<file path="config.mk">
export PLATFORM = ihp-sg13g2
export DESIGN_NAME = ps2_mouse_ctrl
export DESIGN_NICKNAME = d
export VERILOG_FILES = /design/src/rtl/ps2_mouse_ctrl.sv
export SDC_FILE = /design/constraint.sdc
export NUM_CORES = 1
export LEC_CHECK = 0
export BUFFER_PORTS_ARGS = -buffer_cell sg13g2_buf_2
export CAP_MARGIN = 20
export CORE_ASPECT_RATIO = 0.5
export CORE_UTILIZATION = 60
export CTS_BUF_LIST = sg13g2_buf_4 sg13g2_buf_8
export CTS_CLUSTER_DIAMETER = 30
export DETAILED_ROUTE_END_ITERATION = 10
export GPL_TIMING_DRIVEN = 0
export PLACE_DENSITY = 0.84
export SKIP_LAST_GASP = 1
export SYNTH_ARGS = -nofsm -noshare
export SYNTH_HDL_FRONTEND = slang
export SYNTH_SLANG_ARGS = --single-unit
export TNS_END_PERCENT = 50
</file>
<file path="constraint.sdc">
create_clock -name i_clk -period 4.9 [get_ports i_clk]
set_clock_uncertainty 0.15 [all_clocks]
set_input_delay 0.245 -clock i_clk [delete_from_list [all_inputs] [get_ports i_clk]]
set_output_delay 0.245 -clock i_clk [all_outputs]
set_load 0.02 [all_outputs]
</file>
<file path="src/rtl/ps2_mouse_ctrl.sv">
// -----------------------------------------------------------------------------
// ps2_mouse_ctrl
//
// Sits between the PS/2 byte receiver/transmitter and the mouse signal mapper.
// After reset it runs the mouse initialisation handshake:
//   send 0xFF (reset) -> expect 0xFA, 0xAA, 0x00 -> send 0xF4 (enable
//   reporting) -> expect 0xFA.
// Then it assembles the 3-byte stream packets, resynchronising on bit 3 of
// byte 1. It presents each complete packet on o_signal1..3 with a one-cycle
// o_packet_valid strobe.
//
// Parameters
//   RESP_TIMEOUT : max cycles spent waiting for any init response byte
//   PKT_GAP      : max idle cycles between bytes of one packet
//   MAX_RETRY    : init attempts before giving up (o_init_error)
//
// Ports
//   i_clk          system clock
//   i_reset        asynchronous, active-low reset
//   i_rx_data      byte from the PS/2 receiver, qualified by i_rx_valid
//   i_rx_valid     one-cycle strobe; i_rx_data is valid
//   i_tx_ready     PS/2 transmitter idle, can accept a command
//   o_tx_data      command byte to the transmitter (held after the strobe)
//   o_tx_start     one-cycle strobe; transmitter launches o_tx_data
//   o_signal1..3   last complete packet (buttons/sign/ovf, X, Y)
//   o_packet_valid one-cycle strobe; o_signal1..3 just updated
//   o_streaming    init complete, packets flowing
//   o_init_error   sticky; init failed MAX_RETRY times
// -----------------------------------------------------------------------------
module ps2_mouse_ctrl #(
    parameter int RESP_TIMEOUT = 50_000_000,
    parameter int PKT_GAP      = 200_000,
    parameter int MAX_RETRY    = 3
) (
    input  logic       i_clk,
    input  logic       i_reset,
    input  logic [7:0] i_rx_data,
    input  logic       i_rx_valid,
    input  logic       i_tx_ready,
    output logic [7:0] o_tx_data,
    output logic       o_tx_start,
    output logic [7:0] o_signal1,
    output logic [7:0] o_signal2,
    output logic [7:0] o_signal3,
    output logic       o_packet_valid,
    output logic       o_streaming,
    output logic       o_init_error
);

    localparam int RESP_W  = $clog2(RESP_TIMEOUT + 1);
    localparam int GAP_W   = $clog2(PKT_GAP + 1);
    localparam int RETRY_W = $clog2(MAX_RETRY + 1);

    // Timers start at 0 on entry, so the last permitted cycle is N-1.
    localparam logic [RESP_W-1:0]  RESP_LAST  = RESP_W'(RESP_TIMEOUT - 1);
    localparam logic [GAP_W-1:0]   GAP_LAST   = GAP_W'(PKT_GAP - 1);
    localparam logic [RETRY_W-1:0] RETRY_LAST = RETRY_W'(MAX_RETRY - 1);

    localparam logic [7:0] CMD_RESET  = 8'hFF;
    localparam logic [7:0] CMD_ENABLE = 8'hF4;
    localparam logic [7:0] RSP_ACK    = 8'hFA;
    localparam logic [7:0] RSP_BAT    = 8'hAA;
    localparam logic [7:0] RSP_ID     = 8'h00;

    typedef enum logic [2:0] {
        S_TX_RST,
        S_W_ACK1,
        S_W_BAT,
        S_W_ID,
        S_TX_EN,
        S_W_ACK2,
        S_STREAM,
        S_FAIL
    } state_t;

    state_t              state_q, state_d;
    logic [RESP_W-1:0]   resp_timer_q, resp_timer_d;
    logic [RETRY_W-1:0]  retry_q, retry_d;
    logic [1:0]          idx_q, idx_d;
    logic [GAP_W-1:0]    gap_q, gap_d;
    logic [7:0]          byte1_q, byte1_d;
    logic [7:0]          byte2_q, byte2_d;

    logic [7:0]          tx_data_d;
    logic                tx_start_d;
    logic [7:0]          sig1_d, sig2_d, sig3_d;
    logic                pkt_valid_d;

    // Expected response and success target for each wait state.
    logic [7:0]          exp_byte;
    state_t              ok_state;
    logic                resp_fail;

    always_comb begin
        exp_byte = RSP_ACK;
        ok_state = S_W_BAT;
        case (state_q)
            S_W_ACK1: begin exp_byte = RSP_ACK; ok_state = S_W_BAT;  end
            S_W_BAT:  begin exp_byte = RSP_BAT; ok_state = S_W_ID;   end
            S_W_ID:   begin exp_byte = RSP_ID;  ok_state = S_TX_EN;  end
            S_W_ACK2: begin exp_byte = RSP_ACK; ok_state = S_STREAM; end
            default:  ;
        endcase
    end

    // Next-state and next-output logic.
    always_comb begin
        // NOTE: every value written here gets a default first, so no path
        // leaves a signal unassigned and no latch can be inferred.
        state_d      = state_q;
        resp_timer_d = '0;
        retry_d      = retry_q;
        idx_d        = idx_q;
        gap_d        = gap_q;
        byte1_d      = byte1_q;
        byte2_d      = byte2_q;
        tx_data_d    = o_tx_data;
        tx_start_d   = 1'b0;
        sig1_d       = o_signal1;
        sig2_d       = o_signal2;
        sig3_d       = o_signal3;
        pkt_valid_d  = 1'b0;
        resp_fail    = 1'b0;

        case (state_q)
            S_TX_RST: begin
                if (i_tx_ready) begin
                    tx_start_d = 1'b1;
                    tx_data_d  = CMD_RESET;
                    state_d    = S_W_ACK1;
                end
            end

            S_TX_EN: begin
                if (i_tx_ready) begin
                    tx_start_d = 1'b1;
                    tx_data_d  = CMD_ENABLE;
                    state_d    = S_W_ACK2;
                end
            end

            S_W_ACK1, S_W_BAT, S_W_ID, S_W_ACK2: begin
                resp_timer_d = resp_timer_q + 1'b1;
                // A byte arriving on the timeout cycle is judged on its value.
                if (i_rx_valid) begin
                    if (i_rx_data == exp_byte) begin
                        state_d      = ok_state;
                        resp_timer_d = '0;
                    end else begin
                        resp_fail = 1'b1;
                    end
                end else if (resp_timer_q == RESP_LAST) begin
                    resp_fail = 1'b1;
                end

                if (resp_fail) begin
                    resp_timer_d = '0;
                    retry_d      = retry_q + 1'b1;
                    state_d      = (retry_q == RETRY_LAST) ? S_FAIL : S_TX_RST;
                end
            end

            S_STREAM: begin
                if (i_rx_valid) begin
                    // An arriving byte always beats a gap expiry in the same cycle.
                    gap_d = '0;
                    case (idx_q)
                        2'd0: begin
                            // Bit 3 of byte 1 is always set; anything else
                            // is a stray byte from a lost packet.
                            if (i_rx_data[3]) begin
                                byte1_d = i_rx_data;
                                idx_d   = 2'd1;
                            end
                        end
                        2'd1: begin
                            byte2_d = i_rx_data;
                            idx_d   = 2'd2;
                        end
                        default: begin
                            sig1_d      = byte1_q;
                            sig2_d      = byte2_q;
                            sig3_d      = i_rx_data;
                            pkt_valid_d = 1'b1;
                            idx_d       = 2'd0;
                        end
                    endcase
                end else if (idx_q != 2'd0) begin
                    if (gap_q == GAP_LAST) begin
                        idx_d   = 2'd0;
                        gap_d   = '0;
                        byte1_d = '0;
                        byte2_d = '0;
                    end else begin
                        gap_d = gap_q + 1'b1;
                    end
                end
            end

            default: ;  // S_FAIL: everything ignored until reset
        endcase
    end

    always_ff @(posedge i_clk or negedge i_reset) begin
        if (!i_reset) begin
            state_q        <= S_TX_RST;
            resp_timer_q   <= '0;
            retry_q        <= '0;
            idx_q          <= 2'd0;
            gap_q          <= '0;
            byte1_q        <= '0;
            byte2_q        <= '0;
            o_tx_data      <= '0;
            o_tx_start     <= 1'b0;
            o_signal1      <= '0;
            o_signal2      <= '0;
            o_signal3      <= '0;
            o_packet_valid <= 1'b0;
            o_streaming    <= 1'b0;
            o_init_error   <= 1'b0;
        end else begin
            // NOTE: non-blocking assignments so every register samples the
            // pre-edge values, independent of statement order.
            state_q        <= state_d;
            resp_timer_q   <= resp_timer_d;
            retry_q        <= retry_d;
            idx_q          <= idx_d;
            gap_q          <= gap_d;
            byte1_q        <= byte1_d;
            byte2_q        <= byte2_d;
            o_tx_data      <= tx_data_d;
            o_tx_start     <= tx_start_d;
            o_signal1      <= sig1_d;
            o_signal2      <= sig2_d;
            o_signal3      <= sig3_d;
            o_packet_valid <= pkt_valid_d;
            o_streaming    <= (state_d == S_STREAM);
            o_init_error   <= (state_d == S_FAIL);
        end
    end

endmodule

</file>
Word-level counts from Yosys, hierarchy flattened
Index checks and enable logic that the tools add are counted.
{ "word_totals": {"register_bits": 103, "inputBits": 12, "output_inout_bits": 36, "elab_cells": 94} }
{ "op_classes": {"add_sub_neg": 3, "eq_ne": 19, "n_mux": 40, "bitwise_logic": 1, "n_reduce_logical": 16} }
{ "ops": {"columns": ["cell", "count"], "rows": [
  ["26-bit two-way mux", 4],
  ["8-bit two-way mux", 9],
  ["18-bit two-way mux", 3],
  ["8-bit case mux with 2 select lines", 2],
  ["26-bit by 1-bit adder with 26-bit output, second input constant", 1],
  ["26-bit == test, second input constant", 1],
  ["18-bit by 1-bit adder with 18-bit output, second input constant", 1],
  ["18-bit == test, second input constant", 1],
  ["3-bit two-way mux", 6],
  ["3-bit case mux with 3 select lines", 2],
  ["3-bit == test, second input constant", 5],
  ["1-bit two-way mux", 9],
  ["8-bit == test", 1],
  ["2-bit two-way mux", 4],
  ["4-bit AND reduction", 2],
  ["2-bit nonzero test", 4],
  ["3-bit by 2-bit == test with 1-bit output, second input constant", 2],
  ["2-bit != test, second input constant", 3],
  ["3-bit AND reduction", 2],
  ["5-bit AND reduction", 1],
  ["2-bit by 1-bit != test with 1-bit output, second input constant", 2],
  ["2-bit case mux with 2 select lines", 1],
  ["2-bit AND reduction", 2],
  ["2-bit OR reduction", 2],
  ["9 further kinds", 9]
]} }

Logic depth before layout (Yosys ltp)
Gate-level depths: netlist of run 1.
{ "depth": {"word_depth": 9, "mapped_depth": 9, "depth_no_buf": 6} }

Least setup slack after synthesis of run 1
No wires, ideal clock.
{ "synth_timing": {"kind": "register to register", "startpoint": "register resp_timer_q[0]", "endpoint": "register o_streaming", "setup_ns": 0.138, "t_arrival_ns": 1.353, "required_time_ns": 4.612, "setup_slack_ns": 3.258, "stages_incl_launch_ff": 10, "path_buffers": 3, "synth_period_minus_slack_ns": 1.642, "path_cell_list": "dfrbpq_1 -> and4_1 -> buf_8 -> nand4_1 -> buf_4 -> or4_1 -> buf_4 -> and2_2 -> or4_1 -> a221oi_1"} }
{ "synth_via": {"elab_chain_len": 7} }
{ "synth_rtl": {"columns": ["element", "line", "text"], "rows": [
  ["start: declaration", "77", "logic [RESP_W-1:0] resp_timer_q, resp_timer_d;"],
  ["start signal: assignment", "225", "resp_timer_q <= resp_timer_d;"],
  ["26-bit == test", "152", "end else if (resp_timer_q == RESP_LAST) begin"],
  ["1-bit two-way mux", "152", null],
  ["1-bit two-way mux", "145", "if (i_rx_valid) begin"],
  ["1-bit two-way mux", "125", "case (state_q)"],
  ["3-bit two-way mux", "156", "if (resp_fail) begin"],
  ["3-bit case mux with 3 select lines", "125", null],
  ["3-bit == test", "237", "o_streaming <= (state_d == S_STREAM);"],
  ["end signal: assignment", "237", null],
  ["end: declaration", "46", "output logic o_streaming,"]
]} }
Every way passes these cells. The select of a mux whose other input is x is not followed.
A chain may end at the register's enable or synchronous reset.

Worst setup path after layout of run 1
{ "layout_timing": {"startpoint": "register state_q[2]", "endpoint": "register byte1_q[3]"} }
{ "layout_via": {"elab_chain_len": 2} }
{ "layout_rtl": {"columns": ["element", "line", "text"], "rows": [
  ["start: declaration", "76", "state_t state_q, state_d;"],
  ["start signal: assignment", "224", "state_q <= state_d;"],
  ["3-bit == test", "125", null],
  ["5-bit AND reduction (no source line)", null, null],
  ["end signal: assignment", "229", "byte1_q <= byte1_d;"],
  ["end: declaration", "81", "logic [7:0] byte1_q, byte1_d;"]
]} }
Every way passes these cells.

==> flow_summary_export.csv, run 1 <==
group,metric,value,unit
power,p_int,1.641,mW
place,portBuffers,46,
sta,clock.fmax,473.8,MHz
die,die_area,24140,µm²
yosys,synth_seq_cells,97,
detailed_routing,drtAntennaViolNets,0,
setup_path,worstSetupPathType,"flop to flop",
cts,cts_tree,"built",
global_routing,first_global_vias,3539,
cts,cts_buffers,17,
cts,cts_max_path_buffers,2,
setup_path,crit_path_frequent_cell,"buf_1",
sta,drv_fanout,1,
yosys,synth_top_area_share,56.17,%
yosys,yosys.cell_types.count,34,
setup_path,crit_required,4.84,ns
yosys,synth_nets,467,
cts,holdBufCountCts,0,
global_routing,grt_antenna_before_repair,0,
global_routing,grt_overflow_total,0,
die,die_h,119.0,µm
cts,cts_root_buf,"buf_8",
sta,worst_pin_slew,0.2888,ns
sta,drv_slew,0,
global_routing,grt_pass1_wl,22860,µm
power,combPwrFrac,14.3,%
power,leakagePower,294.3,nW
outcome,status,"finished, violations left",
yosys,ys_warn_count,1,
die,floorplan.rows,21,
power,vdd_drop_max,3078,µV
detailed_routing,firstDrtPassIters,4,
setup_path,slowest_stage,"buf_1",
final_layout,layout_commonest_cell,"dfrbpq_1",
detailed_routing,drt_iter0_markers,200,
setup_path,end_kind,"flop",
yosys,synth.cell_area,8461,µm²
yosys,synth_area_leaders,"dfrbpq_1 (56%), mux2_1 (5.8%), nor2_1 (4.5%), xor2_1 (4.1%), nand2_1 (2.9%)",
power,clkPwrFrac,22.3,%
sta,rsz0062_at_grt,"no",
die,io_pins,48,
place,dp.final_hpwl,10610,µm
yosys,synth.largest_area_cell,"dfrbpq_1",
final_layout,drive_above_1_share,15.28,%
sta,period_share,43.07,%
setup_path,critPathLaunchType,"flop",
outcome,violations,"max-fanout violations",
final_layout,layout_common_cells,"dfrbpq_1 (97), buf_2 (56), nor2_1 (53)",
power,seq_power_share,63.4,%
sta,slew_headroom,88.48,%
cts,clk_pin_slew,0.03,ns
sta,final_hold_viol_count,0,
detailed_routing,drc,0,
power,power.switching,427.6,µW
die,n_tap_cell,0,
cts,clk_latency,0.23,ns
yosys,syn_area_per_cell,18.59,µm²
power,p_per_area,216.0,nW/µm²
setup_path,crit_family,"buffers and inverters",
power,switching_share,20.66,%
setup_path,max_stage_delay,0.21,ns
sta,fin_tns_setup,0,ns
die,die_w,202.9,µm
setup_path,crit_buf_inv,7,
sta,finalSetupViolCount,0,
place,place.gp.congestion,0.5124,
die,initial_core_util,63.62,%
global_routing,grt_start_max_net_pins,17,
cts,h-tree-depth,4,
worst_hold_path,hold_path.class,"input pin to flop",
cts,cts_resized,0,
die,core,13300,µm²
detailed_routing,num_vias,3550,
setup_path,crit_fanout,8,
final_layout,final_nets,562,
setup_path,crit_chain,"buf_4 -> buf_1 -> nand2_2 -> nor3_2 -> buf_1 -> nand2b_1 -> buf_2 -> buf_1 -> nand2b_1 -> buf_2 -> buf_1 -> a22oi_1",
global_routing,grt_usage,8.162,%
detailed_routing,routedWlPerCell,24.80,µm
final_layout,diodes,0,
setup_path,worstPathArrival,2.05,ns
detailed_routing,viasPerCell,6.306,
final_layout,area_delta_synth_final,13.21,%
detailed_routing,routed_wl,13970,µm
final_layout,stdcell_area,9578,µm²
cts,cts_setup_buffers,0,
cts,cts_sinks,97,
yosys,syn_inst,455,
flow_run,drv_cap,0,
yosys,ys_seq_area_share,56.17,%
place,place_area,9096,µm²
sta,min_period,2.110,ns
==> worst min-delay path: cells and delay by family <==
| family | cells | cell delay (ns) |
|---|---|---|
| AO/OA/AOI/OAI | 1 | 0.05 |
| buffers and inverters | 1 | 0.08 |
| AND/OR/NAND/NOR | 1 | 0.05 |
==> logic make-up after synthesis <==
group,count (synthesis),synth area share (%)
compound gates,59,7.287
xor+xnor,39,6.691
buf+inv,45,4.203
flops,97,56.17
mux,27,5.791
simple gates,188,19.86
==> layout make-up <==
| class | instances | area [µm²] |
|---|---|---|
| sequential | 97 | 4752 |
| fill | 562 | 3720 |
| multi-input combinational | 313 | 3353 |
| timing repair buffer | 76 | 635.0 |
| clock buffer | 17 | 401.0 |
| buffer | 30 | 274.0 |
| clock inverter | 15 | 81.65 |
| inverter | 15 | 81.65 |
==> path summary, 6_finish.rpt <==
| check | depth (start not counted) | slack, ns | from | to |
|---|---|---|---|---|
| hold reg to reg | 1 | 0.14 | retry_q[1]$_DFFE_PN0P_ | retry_q[1]$_DFFE_PN0P_ |
| hold / removal | 3 | 0.08 | i_rx_data[0] | byte1_q[0]$_DFFE_PN0P_ |
| setup reg to reg | 12 | 2.79 | state_q[2]$_DFF_PN0_ | byte1_q[3]$_DFFE_PN0P_ |
| setup / recovery | 12 | 2.79 | state_q[2]$_DFF_PN0_ | byte1_q[3]$_DFFE_PN0P_ |
| min in group asynchronous | 2 | 0.25 | i_reset | resp_timer_q[9]$_DFF_PN0_ |
| max in group asynchronous | 4 | 3.79 | i_reset | byte1_q[4]$_DFFE_PN0P_ |
==> registers in the layout, summed over array words and instances (netlist names), 2 cells and up <==
signal and cells:
o_signal2 8, byte2_q 8, resp_timer_q 26, o_tx_data 2, byte1_q 8, retry_q 2, gap_q 18, o_signal1 8
o_signal3 8, idx_q 2, state_q 3
==> per-stage QoR <==
step / hold WS (ns) / setup WS (ns) / instances / total power, mW / utilization (%)
final: 0.08060 / 2.790 / 563 / 2.069 / 72.03
after global routing: 0.06645 / 2.610 / 563 / 2.148 / 72.03
after CTS: 0.06755 / 2.815 / 563 / 2.077 / 72.03
after detailed placement: 0.1321 / 2.839 / 531 / 1.617 / 68.40
after global placement: 0.1267 / 3.082 / 501 / 1.593 / 66.76
after floorplan: 0.1134 / 3.258 / 455 / 1.503 / -
==> synth_stat cells (all sizes together) <==
cell type	instances
a21o	13
a21oi	6
a221oi	3
a22oi	10
and2	23
and3	2
and4	5
buf	30
dfrbpq	97
inv	15
mux2	27
nand2	35
nand2b	8
nand3	18
nand3b	1
nand4	12
nor2	55
nor2b	4
nor3	15
nor4	4
o21ai	27
or2	3
or3	1
or4	2
xnor2	15
xor2	24
==> layer usage <==
metal	up-vias	track usage, %	routed length, µm
Metal5	-	0	12
Metal4	2	0.1148	385
Metal3	86	13.18	6306
Metal2	1639	20.29	7260
Metal1	1823	-	-
==> power by group through the flow <==
| stage | sequential, mW | clock (mW) | combinational, mW |
|---|---|---|---|
| after global placement | 1.32 | 0 | 0.274 |
| after detailed placement | 1.32 | 0 | 0.294 |
| after global routing | 1.32 | 0.499 | 0.325 |
| after CTS | 1.31 | 0.469 | 0.296 |
| after floorplan | 1.32 | 0 | 0.180 |
| final | 1.31 | 0.462 | 0.295 |
No activity file was read; power rests on OpenSTA's default activity.
==> run 2: changes to the inputs <==
ABC_AREA = 1   (was default)
CORE_UTILIZATION = 59   (was 60)
PLACE_DENSITY = 0.83   (was 0.84)
clock period = 2 ns   (was 4.9 ns; I/O delays follow)
==> flow_summary_export.csv, run 2 <==
group,metric,value,unit
detailed_routing,num_vias,3779,
final_layout,largest_reg_flops,26,
setup_path,worstPathArrival,1.93,ns
die,initial_core_util,61.11,%
power,p_per_area,559.9,nW/µm²
sta,slew_headroom,89.72,%
setup_path,crit_family,"simple AND/OR/NAND/NOR gates",
place,dp_slack,-0.2571,ns
yosys,yosys-top-cells-count,"dfrbpq_1 (97), inv_1 (73), nor2_1 (71)",
setup_path,reg2reg_from,"resp_timer_q[0]$_DFF_PN0_",
final_layout,top_regs,"resp_timer_q: 26 flops, gap_q: 18 flops",
sta,clock.fmax,508.9,MHz
yosys,synth_top_area_share,59.85,%
detailed_routing,firstDrtPassIters,4,
yosys,synth.largest_area_cell,"dfrbpq_1",
cts,cts_buffers,17,
yosys,synth_most_common_cell,"dfrbpq_1",
final_layout,stdcell_count,620,
yosys,synth.cell_area,7940,µm²
setup_path,crit_fanout,5,
power,combPwrFrac,15.6,%
place,dp.final_hpwl,9976,µm
setup_path,rrSetupSlack,0.04,ns
place,place_area,8540,µm²
power,vdd_drop_max,5187,µV
yosys,synth_seq_cells,97,
yosys,yosys.cell_types.count,26,
sta,whs,0.04316,ns
setup_path,worstSetupPathType,"flop to flop",
die,die_area,23300,µm²
die,n_tap_cell,0,
detailed_routing,routedWlPerCell,23.62,µm
power,leakagePower,283.3,nW
global_routing,grt_overflow_total,0,
yosys,ys_seq_area_share,59.85,%
yosys,syn_inst,482,
cts,clk_latency,0.23,ns
setup_path,reg2reg_depth,12,
power,total_power,5.289,mW
global_routing,grt_pass1_wl,22850,µm
setup_path,crit_path_start,"resp_timer_q[0]$_DFF_PN0_",
final_layout,final_nets,619,
sta,drv_fanout,1,
cts,cts_max_path_buffers,2,
cts,h-tree-depth,4,
sta,min_period,1.965,ns
power,power.switching,1.154,mW
detailed_routing,drc,0,
detailed_routing,drt_iter0_markers,265,
detailed_routing,drtAntennaViolNets,0,
final_layout,stdcell_area,9446,µm²
yosys,synth_area_leaders,"dfrbpq_1 (60%), nor2_1 (6.5%), inv_1 (5.0%), nand2_1 (4.8%), o21ai_1 (4.5%)",
setup_path,crit_buf_inv,1,
setup_path,slowest_stage,"dfrbpq_2",
setup_path,crit_path_frequent_cell,"nor3_2",
setup_path,endpoint,"resp_timer_q[22]$_DFF_PN0_",
final_layout,drive_above_1_share,16.13,%
sta,fin_tns_setup,0,ns
place,place.gp.congestion,0.4432,
setup_path,path_depth,12,
yosys,synth_nets,494,
setup_path,max_stage_delay,0.19,ns
sta,period_share,98.25,%
global_routing,grt_start_max_net_pins,17,
setup_path,crit_required,1.96,ns
cts,cts_root_buf,"buf_8",
sta,worst_pin_slew,0.2577,ns
power,switching_share,21.82,%
yosys,syn_area_per_cell,16.47,µm²
setup_path,timing.rr.end,"resp_timer_q[22]$_DFF_PN0_",
sta,finalSetupViolCount,0,
yosys,synthFlopType,"dfrbpq_1",
sta,setup_ws,0.03503,ns
global_routing,first_global_vias,3610,
final_layout,diodes,0,
global_routing,grt_usage,8.393,%
power,clkPwrFrac,21.2,%
power,p_int,4.135,mW
die,io_pins,48,
flow_run,drv_cap,0,
die,floorplan.rows,21,
sta,final_hold_viol_count,0,
outcome,violations,"max-fanout violations",
yosys,ys_warn_count,1,
global_routing,grt_antenna_before_repair,0,
detailed_routing,viasPerCell,6.095,
outcome,status,"finished, violations left",
place,portBuffers,47,
cts,cts_tree,"built",
detailed_routing,routed_wl,14650,µm
die,core,12990,µm²
sta,drv_slew,0,
setup_path,end_kind,"flop",
final_layout,layout_commonest_cell,"dfrbpq_1",
place,placed_cells,553,
die,die_h,117.0,µm
die,die_w,199.1,µm
setup_path,critPathLaunchType,"flop",
final_layout,layout_common_cells,"dfrbpq_1 (94), inv_1 (87), nor2_1 (66)",
cts,clk_pin_slew,0.03,ns
sta,rsz0062_at_grt,"yes",
worst_hold_path,hold_path.class,"input pin to asynchronous set/reset pin",
final_layout,area_delta_synth_final,18.97,%
power,seq_power_share,63.2,%
cts,cts_sinks,97,
final_layout,postLayoutCoreUtil,72.70,%
final_layout,top_register,"resp_timer_q",
setup_path,crit_chain,"nand2_2 -> nor3_2 -> nand4_1 -> nor3_2 -> nand3_1 -> nor3_2 -> nand3_1 -> buf_4 -> nor3_2 -> nand2_2 -> nand2b_2 -> nor2b_2",
-- run 2: cell families after synthesis --
kind of cell,Yosys count,synth area share [%]
AOI/OAI and AO/OA,68,7.838
buffers and inverters,86,6.193
and+or+nand+nor,218,23.29
xor gates and xnor gates,3,0.5484
muxes,10,2.285
DFF,97,59.85
-- run 2: metal layers --
layer / track usage, % / routed length [µm]
Metal2: 21.30 / 7677
Metal4: 0.2863 / 713
Metal5: 0 / 5
Metal3: 12.91 / 6248
-- run 2: area by class of cell --
class	count	area, µm²
plain buffers	12	87.09
multi-input cells	299	2747
fillers	555	3547
clock buffers	17	401.0
flip-flops and latches	97	4757
clock inverters	15	81.65
inverters	74	406.4
repair buffers	106	965.3
-- run 2: worst min-delay path by stage --
stage	end	slack [ns]	depth (start not counted)
floorplan	gap_q[2]$_DFFE_PN0P_	0.03	1
global placement	resp_timer_q[0]$_DFF_PN0_	0.12	1
detailed placement	resp_timer_q[0]$_DFF_PN0_	0.13	1
CTS	resp_timer_q[9]$_DFF_PN0_	0.05	2
global route	resp_timer_q[9]$_DFF_PN0_	0.06	2
finish	resp_timer_q[9]$_DFF_PN0_	0.04	2
-- run 2: repair_timing --
action,4_1_cts,5_1_grt
setup buffers,5,20
hold endpoints to repair,27,0
pin swaps,4,13
resized for setup,6,14
setup endpoints to repair,33,39
hold buffers,10,0
-- run 2: power groups by stage --
stage                     combinational [mW]  sequential [mW]  clock, mW
final                                  0.825             3.34       1.12
after global routing                   0.922             3.38       1.22
after CTS                              0.808             3.33       1.14
after detailed placement               0.783             3.35          0
after global placement                 0.739             3.35          0
after floorplan                        0.403             3.41          0
-- run 2: worst register-to-register path, stage delays in order, from the launching register on --
cell	delay (ns)
dfrbpq_2	0.19
nand2_2	0.06
nor3_2	0.12
nand4_1	0.18
nor3_2	0.19
nand3_1	0.18
nor3_2	0.17
nand3_1	0.12
buf_4	0.12
nor3_2	0.16
nand2_2	0.09
nand2b_2	0.03
nor2b_2	0.09
==> run 3: changes to the inputs <==
ABC_AREA = default   (was 1)
CORE_UTILIZATION = 60   (was 59)
PLACE_DENSITY = 0.84   (was 0.83)
==> flow_summary_export.csv, run 3 (synthesized netlist as in run 1, its figures left out) <==
group,metric,value,unit
outcome,status,"finished, violations left",
outcome,violations,"max-fanout violations",
sta,drv_fanout,1,
detailed_routing,num_vias,3611,
cts,cts_root_buf,"buf_8",
place,placed_cells,531,
final_layout,layout_common_cells,"dfrbpq_1 (97), buf_2 (60), nor2_1 (53)",
sta,finalSetupViolCount,0,
final_layout,top_register,"resp_timer_q",
place,portBuffers,46,
die,initial_core_util,63.62,%
setup_path,worstPathArrival,1.82,ns
die,io_pins,48,
final_layout,layout_commonest_cell,"dfrbpq_1",
cts,clk_latency,0.23,ns
cts,cts_buffers,17,
global_routing,grt_antenna_before_repair,0,
setup_path,worstSetupPathType,"flop to flop",
setup_path,crit_required,1.94,ns
die,floorplan.rows,21,
sta,drv_slew,0,
cts,cts_tree,"built",
final_layout,n_fill_cell,550,
sta,slew_headroom,88.53,%
cts,cts_max_path_buffers,2,
die,die_area,24140,µm²
final_layout,diodes,0,
global_routing,grt_overflow_total,0,
global_routing,grt_pass1_wl,23270,µm
die,n_tap_cell,0,
flow_run,drv_cap,0,
sta,worst_pin_slew,0.2875,ns
global_routing,first_global_vias,3582,
final_layout,stdcell_count,575,
final_layout,final_nets,574,
setup_path,end_kind,"flop",
place,place_area,9096,µm²
sta,setup_ws,0.1216,ns
sta,period_share,93.92,%
power,vdd_drop_max,7536,µV
detailed_routing,viasPerCell,6.280,
detailed_routing,routedWlPerCell,24.89,µm
final_layout,stdcell_area,9761,µm²
cts,h-tree-depth,4,
sta,final_hold_viol_count,0,
sta,clock.fmax,532.4,MHz
sta,rsz0062_at_grt,"no",
final_layout,top_regs,"resp_timer_q: 26 flops, gap_q: 18 flops",
detailed_routing,drt_iter0_markers,201,
place,dp_slack,-0.06122,ns
detailed_routing,drtAntennaViolNets,0,
die,die_w,202.9,µm
detailed_routing,drc,0,
setup_path,critPathLaunchType,"flop",
detailed_routing,routed_wl,14310,µm
global_routing,grt_usage,8.317,%
cts,clk_pin_slew,0.03,ns
final_layout,area_delta_synth_final,15.38,%
worst_hold_path,hold_path.class,"input pin to flop",
setup_path,crit_fanout,8,
cts,cts_sinks,97,
final_layout,drive_above_1_share,15.83,%
global_routing,grt_start_max_net_pins,17,
power,p_per_area,521.3,nW/µm²
place,dp.final_hpwl,10610,µm
sta,min_period,1.878,ns
power,leakagePower,287.0,nW
final_layout,largest_reg_flops,26,
die,core,13300,µm²
detailed_routing,firstDrtPassIters,4,
die,die_h,119.0,µm
place,place.gp.congestion,0.5124,
## run 3: critical path: stages (launching register included)
cell,delay [ns]
dfrbpq_1,0.17
buf_4,0.09
buf_2,0.12
nand2_2,0.12
nor3_2,0.14
buf_4,0.15
nand2b_1,0.08
buf_2,0.11
buf_2,0.15
nand2b_1,0.07
buf_2,0.09
buf_1,0.17
a22oi_1,0.13
## run 3: metrics by stage
step | hold WS (ns) | TNS, ns | power, mW | utilization (%)
CTS | 0.05276 | 0 | 5.101 | 73.22
detailed placement | 0.1321 | -0.5820 | 3.963 | 68.40
global placement | 0.1267 | 0 | 3.903 | 66.76
global route | 0.07702 | 0 | 5.281 | 73.41
finish | 0.07154 | 0 | 5.089 | 73.41
floorplan | 0.04701 | 0 | 3.682 | -
## run 3: what timing repair did
| action | in CTS | in global routing |
|---|---|---|
| pin swaps | 1 | 2 |
| endpoints found under the hold margin | 25 | 0 |
| cloned | 0 | 0 |
| resized for setup | 2 | 4 |
| hold buffers | 9 | 0 |
| setup buffers | 1 | 2 |
| endpoints found under the setup margin | 24 | 24 |
## run 3: metal layers
metal / wire (µm) / vias to the layer above / global-route usage [%] / part of all wire [%]
Metal1: - / 1847 / - / -
Metal2: 7503 / 1669 / 21.17 / 52
Metal3: 6367 / 93 / 13.08 / 44
Metal4: 441 / 2 / 0.09564 / 3.1
Metal5: 0 / - / 0 / 0
## run 3: path summary, 6_finish.rpt
kind                                   startpoint                   endpoint  slack (ns)  cells past startpoint
setup / recovery             state_q[2]$_DFF_PN0_     byte1_q[3]$_DFFE_PN0P_        0.12                     12
hold / removal                         i_rx_valid     byte1_q[0]$_DFFE_PN0P_        0.07                      4
setup reg to reg             state_q[2]$_DFF_PN0_     byte1_q[3]$_DFFE_PN0P_        0.12                     12
hold reg to reg            retry_q[1]$_DFFE_PN0P_     retry_q[1]$_DFFE_PN0P_        0.14                      1
max in group asynchronous                 i_reset     byte1_q[4]$_DFFE_PN0P_        1.03                      4
min in group asynchronous                 i_reset  resp_timer_q[9]$_DFF_PN0_        0.10                      2
## run 3: where the power goes
group          switching [mW]  internal, mW
Combinational           0.416         0.324
Clock                   0.491         0.642
Sequential              0.148          3.07
Total                    1.05          4.03
## run 3: layout make-up
cell class | count | area [µm²] | share of cell area, %
repair buffers | 88 | 818.3 | 8.383
clock inverters | 15 | 81.65 | 0.8364
plain buffers | 30 | 274.0 | 2.807
inverters | 15 | 81.65 | 0.8364
flip-flops and latches | 97 | 4752 | 48.68
multi-input cells | 313 | 3353 | 34.35
clock buffers | 17 | 401.0 | 4.108
